File: src/rtl/fp_div_pkg.sv
// Constants, result classes and the per-stage payload shared by the
// single-precision divider pipeline.
package fp_div_pkg;

  localparam int EXP_BIAS      = 127;
  localparam int MANT_W        = 23;
  localparam int QUOT_BITS     = 25;
  localparam int F_DIV_LATENCY = 27;
  localparam logic [31:0] CANON_NAN = 32'h7FC00000;

  typedef enum logic [1:0] {CLS_NORMAL, CLS_ZERO, CLS_INF, CLS_NAN} cls_t;

  typedef struct packed {
    logic                 sign;
    logic signed [9:0]    exp;
    cls_t                 cls;
    logic [MANT_W:0]      div;   // divisor significand incl. hidden 1
    logic [MANT_W+1:0]    rem;   // partial remainder, stored doubled
    logic [QUOT_BITS-1:0] quot;
  } stage_t;

  localparam stage_t STAGE_RST = '{sign: 1'b0, exp: 10'sd0, cls: CLS_ZERO,
                                   div: '0, rem: '0, quot: '0};

endpackage

File: src/rtl/fp_div_stage.sv
// One registered restoring-division iteration: produces one quotient bit,
// sign/exponent/class ride along untouched.
module fp_div_stage
  import fp_div_pkg::*;
(
  input  logic   clk,
  input  logic   rst,
  input  stage_t d,
  output stage_t q
);

  logic [MANT_W+2:0] diff;
  stage_t            nxt;

  // The remainder is held pre-doubled, so the trial subtract is a plain
  // R - mb and the doubling for the next step is folded into the shift.
  always_comb begin
    nxt      = d;
    diff     = {1'b0, d.rem} - {2'b00, d.div};
    nxt.quot = {d.quot[QUOT_BITS-2:0], ~diff[MANT_W+2]};
    nxt.rem  = diff[MANT_W+2] ? (d.rem << 1) : (diff[MANT_W+1:0] << 1);
  end

  always_ff @(posedge clk) begin
    if (rst) q <= STAGE_RST;
    else     q <= nxt;
  end

endmodule

File: src/rtl/f_div.sv
// Streaming binary32 divider: out0 = in0 / in1, one result per cycle,
// 27 register stages (unpack, 25 quotient bits, round/pack).
module f_div
  import fp_div_pkg::*;
#(
  parameter int DATA_W = 32
) (
  input  logic              clk,
  input  logic              rst,
  input  logic              running,
  input  logic              run,
  input  logic [DATA_W-1:0] in0,
  input  logic [DATA_W-1:0] in1,
  (* versat_latency = 27 *)
  output logic [DATA_W-1:0] out0
);

  generate
    if (DATA_W != 32) begin : g_bad_width
      $error("f_div supports only DATA_W = 32");
    end
  endgenerate

  logic unused_run;
  assign unused_run = run;

  logic [7:0]      ea, eb;
  logic [MANT_W:0] ma, mb;
  logic            a_zero, b_zero, a_inf, b_inf, a_nan, b_nan;
  stage_t          s0, s0_q;

  // Unpack; subnormals count as zero since only the exponent field is tested.
  always_comb begin
    ea     = in0[30:23];
    eb     = in1[30:23];
    ma     = {1'b1, in0[22:0]};
    mb     = {1'b1, in1[22:0]};
    a_zero = (ea == 8'd0);
    b_zero = (eb == 8'd0);
    a_inf  = (ea == 8'hFF) && (in0[22:0] == 23'd0);
    b_inf  = (eb == 8'hFF) && (in1[22:0] == 23'd0);
    a_nan  = (ea == 8'hFF) && (in0[22:0] != 23'd0);
    b_nan  = (eb == 8'hFF) && (in1[22:0] != 23'd0);

    s0      = STAGE_RST;
    s0.sign = in0[31] ^ in1[31];
    s0.div  = mb;
    s0.exp  = $signed({2'b00, ea}) - $signed({2'b00, eb}) + 10'(EXP_BIAS);
    if (ma < mb) begin
      s0.rem = {ma, 1'b0};
      s0.exp = s0.exp - 10'sd1;
    end else begin
      s0.rem = {1'b0, ma};
    end

    if (a_nan || b_nan || (a_zero && b_zero) || (a_inf && b_inf)) begin
      s0.cls  = CLS_NAN;
      s0.sign = 1'b0;
    end else if (a_inf || b_zero) begin
      s0.cls = CLS_INF;
    end else if (a_zero || b_inf) begin
      s0.cls = CLS_ZERO;
    end else begin
      s0.cls = CLS_NORMAL;
    end
  end

  always_ff @(posedge clk) begin
    if (rst) s0_q <= STAGE_RST;
    else     s0_q <= s0;
  end

  stage_t pipe [0:QUOT_BITS-1];

  generate
    for (genvar i = 0; i < QUOT_BITS; i++) begin : g_stage
      if (i == 0) begin : g_first
        fp_div_stage u_stage (.clk(clk), .rst(rst), .d(s0_q), .q(pipe[i]));
      end else begin : g_rest
        fp_div_stage u_stage (.clk(clk), .rst(rst), .d(pipe[i-1]), .q(pipe[i]));
      end
    end
  endgenerate

  logic [MANT_W:0]   mant;
  logic              guard, sticky, round_up;
  logic [MANT_W+1:0] mant_rnd;
  logic signed [9:0] exp_rnd;
  logic [DATA_W-1:0] pack_res, out_q;

  always_comb begin
    mant     = pipe[QUOT_BITS-1].quot[QUOT_BITS-1:1];
    guard    = pipe[QUOT_BITS-1].quot[0];
    sticky   = |pipe[QUOT_BITS-1].rem;
    round_up = guard & (sticky | mant[0]);
    mant_rnd = {1'b0, mant} + {{(MANT_W+1){1'b0}}, round_up};
    // A carry out means the significand rounded up to 2.0.
    exp_rnd  = pipe[QUOT_BITS-1].exp + $signed({9'd0, mant_rnd[MANT_W+1]});

    pack_res = '0;
    case (pipe[QUOT_BITS-1].cls)
      CLS_NAN:  pack_res = CANON_NAN;
      CLS_INF:  pack_res = {pipe[QUOT_BITS-1].sign, 8'hFF, 23'd0};
      CLS_ZERO: pack_res = {pipe[QUOT_BITS-1].sign, 31'd0};
      default: begin
        if (exp_rnd >= 10'sd255)
          pack_res = {pipe[QUOT_BITS-1].sign, 8'hFF, 23'd0};
        else if (exp_rnd <= 10'sd0)
          pack_res = {pipe[QUOT_BITS-1].sign, 31'd0};
        else
          pack_res = {pipe[QUOT_BITS-1].sign, exp_rnd[7:0],
                      mant_rnd[MANT_W+1] ? mant_rnd[MANT_W:1] : mant_rnd[MANT_W-1:0]};
      end
    endcase
  end

  always_ff @(posedge clk) begin
    if (rst) out_q <= '0;
    else     out_q <= pack_res;
  end

  assign out0 = running ? out_q : '0;

endmodule

File: config.mk
export PLATFORM = ihp-sg13g2
export DESIGN_NAME = f_div
export DESIGN_NICKNAME = d
export VERILOG_FILES = /design/src/rtl/fp_div_pkg.sv /design/src/rtl/fp_div_stage.sv /design/src/rtl/f_div.sv
export SDC_FILE = /design/constraint.sdc
export NUM_CORES = 2
export LEC_CHECK = 0
export ABC_AREA = 1
export BUFFER_PORTS_ARGS = -buffer_cell sg13g2_buf_2
export CORE_UTILIZATION = 60
export CTS_CLUSTER_DIAMETER = 40
export DETAILED_ROUTE_END_ITERATION = 10
export GPL_ROUTABILITY_DRIVEN = 0
export PLACE_DENSITY = 0.8
export SLEW_MARGIN = 15
export SYNTH_ARGS = -nofsm -noshare
export SYNTH_HDL_FRONTEND = slang
export SYNTH_SLANG_ARGS = --single-unit
File: constraint.sdc
create_clock -name clk -period 3.25 [get_ports clk]
set_input_delay 0.1625 -clock clk [delete_from_list [all_inputs] [get_ports clk]]
set_output_delay 0.1625 -clock clk [all_outputs]
set_load 0.01 [all_outputs]
==> impl_metrics.env <==
export IMPL_status="finished, violations left"
export IMPL_violations="max-fanout violations"
export IMPL_die_w_um=580
export IMPL_final_nets=13700
export IMPL_synth_comb_area_leader="simple AND/OR/NAND/NOR gates"
export IMPL_drtIter0Drc=5267
export IMPL_clock_latency_ps=460
export IMPL_num_vias=75600
export IMPL_slew_violations=0
export IMPL_synth_mux_area_frac=0
export IMPL_slowest_delay_ps=170
export IMPL_post_place_cells=13100
export IMPL_port_buffers=98
export IMPL_critPathMaxFanout=3
export IMPL_p_sw_frac=0.251
export IMPL_pin_count=100
export IMPL_start_util=0.606
export IMPL_final_cell_area_mm2=0.214
export IMPL_critical_path_class="flip-flop to flip-flop"
export IMPL_drv_cap=0
export IMPL_synthCells=11200
export IMPL_synth_area_mm2=0.179
export IMPL_hold_viol=0
export IMPL_setup_violations=0
export IMPL_p_int_uw=67800
export IMPL_ys_types=37
export IMPL_worstMarginPinSlew_ps=428
export IMPL_taps=0
export IMPL_clk_pin_slew_ps=20
export IMPL_fp_row_count=143
export IMPL_cts_made_buffers=421
export IMPL_grt_pass1_wl_um=457000
export IMPL_routed_wl_um=287000
export IMPL_seq_area_frac_synth=0.527
export IMPL_placed_area_mm2=0.187
export IMPL_cts_buffer_depth=4
export IMPL_max_vdd_ir_drop_uv=14100
export IMPL_metal2_length_um=170000
export IMPL_p_clk_frac=0.358
export IMPL_seqPwrFrac=0.411
export IMPL_min_delay_start="in1[25]"
export IMPL_worstSetupEndpointType="flip-flop"
export IMPL_total_power_uw=90500
export IMPL_p_sw_uw=22800
export IMPL_h_tree_depth=6
export IMPL_fin_cells=14000
export IMPL_drtAntennaViolNets=0
export IMPL_grt_max_degree=17
export IMPL_hold_path_end="s0_q[74]"
export IMPL_final_min_clock_period_ps=3140
export IMPL_dieArea_mm2=0.337
export IMPL_die_y_um=580
export IMPL_p_per_area_mw_per_mm2=423
export IMPL_required_ps=3570
export IMPL_routed_wl_metal4_um=21300
export IMPL_cts_tree="done"
export IMPL_cpMostUsedCell="buf_1"
export IMPL_grt_usage=0.107
export IMPL_hold_path_class="input port to flip-flop"
export IMPL_area_growth_syn_to_layout_pct=19.8
export IMPL_drive_gt1_frac=0.0934
export IMPL_clock_fmax_mhz=319
export IMPL_wl_metal3_um=94700
export IMPL_syn_avg_cell_area_um2=15.9
export IMPL_dp_hpwl_um=211000
export IMPL_r2r_end="g_stage[5].g_rest.u_stage.q[43]"
export IMPL_worstSetupStartpointType="flip-flop"
export IMPL_grt_overflow=0
export IMPL_via_per_inst=5.42
export IMPL_ys_ff_latch=1920
export IMPL_rsz0062_at_grt="true"
export IMPL_drv_fanout=1
export IMPL_ys_warnings_count=1
export IMPL_dr_pass1_iters=5
export IMPL_antenna_found_initial=0
export IMPL_pwr_share_comb=0.231
export IMPL_total_leakage_power_uw=6.66
export IMPL_slowest_stage="dfrbpq_1"
export IMPL_fin_crit_sh=0.965
export IMPL_synth_compound_area_frac=0.0569
export IMPL_worstHoldPathCells=5
export IMPL_reg2reg_slack_ps=110
export IMPL_drc=0
export IMPL_tns_ps=0
export IMPL_synth_xor_xnor_area_share=0.0533
export IMPL_cts_sink_count=1920
export IMPL_whs_ps=130
export IMPL_num_fill_cells=12300
export IMPL_r2r_start="g_stage[4].g_rest.u_stage.q[51]"
export IMPL_yosys_area_share_simple=0.275
export IMPL_finClkSkew_ps=15.3
export IMPL_max_slew_margin=0.829
export IMPL_core_area_mm2=0.294
export IMPL_r2r_cells=39
export IMPL_crit_arrival_ps=3460
export IMPL_routedWlPerCell_um=20.5
export IMPL_clockRootBuffer="buf_16"
export IMPL_first_global_vias=71700
-- cell usage after synthesis (all sizes together) --
cell	instances	share of area
a21oi	724	0.037
and2	50	0.0026
nor4	18	0.0011
nor3	39	0.0025
or3	1	0.000071
nand4	21	0.0013
dfrbpq	1920	0.53
o21ai	159	0.0081
nor2	1643	0.068
nor2b	983	0.050
tiehi	1	0.000041
a221oi	4	0.00033
xor2	154	0.013
nand3b	5	0.00036
buf	664	0.056
inv	987	0.031
nand2	1769	0.078
xnor2	502	0.041
or2	8	0.00041
nand2b	750	0.038
nand3	634	0.032
a22oi	160	0.0097
a21o	26	0.0018
-- layout by cell type, fill, tap and decap left out, types with 5 or more instances in the layout --
cell           count
nor4_1            18
or2_1              8
nor3_1            26
buf_2            153
dfrbpq_1        1920
dlygate4sd3_1     66
and2_1            49
nor2_2            48
buf_8             43
inv_2            136
a22oi_1          160
buf_1            524
nand2_2          309
a21o_1            26
nand2_1         1460
nand4_1           21
buf_16           502
tiehi           1920
nand3_1          634
xor2_1           154
inv_4             54
a21oi_1          720
nor2b_1          962
nor2b_2           21
buf_4              9
nand2b_1         741
nand2b_2           9
nand3b_1           5
nor2_1          1595
nor3_2            13
xnor2_1          502
o21ai_1          159
inv_1            971
-- power groups by stage --
stage / combinational (uW) / clock, uW / sequential [uW]
2_1_floorplan: 19500 / 0 / 36500
3_3_place_gp: 19100 / 0 / 37400
3_5_place_dp: 19900 / 0 / 37400
4_1_cts: 20300 / 32700 / 37200
5_1_grt: 23200 / 33700 / 37400
6_report: 20900 / 32400 / 37200
-- flip-flops by register name, indices dropped and copies added, names as in the netlist --
name                       flops
g_stage.g_first.u_stage.q     62
s0_q                          62
out_q                         32
g_stage.g_rest.u_stage.q    1764
-- stage by stage --
stage	util	worst slack [ps]
after floorplan	-	803
after global placement	0.636	318
after detailed placement	0.636	183
after CTS	0.725	125
after global routing	0.726	-82.3
final	0.726	114
-- critical path, delay by kind of cell, from the launching register on --
family / cells / cell delay, ps
flops: 1 / 170
simple gates: 22 / 1590
compound gates: 1 / 130
buf+inv: 16 / 1140
-- repair_timing --
action                     4_1_cts  5_1_grt
resized for setup                0       51
setup buffers                    0       48
hold buffers                    66        0
setup endpoints to repair        0      175
hold endpoints to repair        54        0
-- kinds of logic after synthesis --
family          count (synthesis)
other cells                     1
buf+inv                      1651
flops                        1920
compound gates               1073
xor+xnor                      656
simple gates                 5921
-- worst max path at each step --
stage	slack (ps)	start	to	cells after the start
final	110	g_stage[4].g_rest.u_stage.q[51]	g_stage[5].g_rest.u_stage.q[43]	39
after global routing	-80	g_stage[4].g_rest.u_stage.q[51]	g_stage[5].g_rest.u_stage.q[43]	39
after CTS	120	g_stage[10].g_rest.u_stage.q[26]	g_stage[11].g_rest.u_stage.q[27]	31
after detailed placement	180	g_stage[4].g_rest.u_stage.q[51]	g_stage[5].g_rest.u_stage.q[32]	32
after global placement	320	g_stage[23].g_rest.u_stage.q[51]	g_stage[24].g_rest.u_stage.q[37]	31
after floorplan	800	g_stage[24].g_rest.u_stage.q[1]	out_q[0]	26
-- cell type report --
cell class | instances | area, um^2 | share of cell area
clock inverters | 175 | 1300 | 0.00608
inverters | 987 | 5580 | 0.0261
clock buffers | 536 | 23600 | 0.110
flip-flops and latches | 1920 | 94100 | 0.440
multi-input cells | 7650 | 68800 | 0.322
repair buffers | 761 | 6610 | 0.0309
diodes | 1 | 5.44 | 0.0000254
tie cells | 1920 | 13900 | 0.0652
-- per-layer routing --
metal / share of wire / global-route usage / vias to the layer above
Metal1: - / - / 39600
Metal2: 0.60 / 0.306 / 32800
Metal3: 0.33 / 0.130 / 3165
Metal4: 0.074 / 0.00979 / 16
Metal5: 0.00016 / 0 / -
Note: power is estimated with default switching activity, not from simulation.
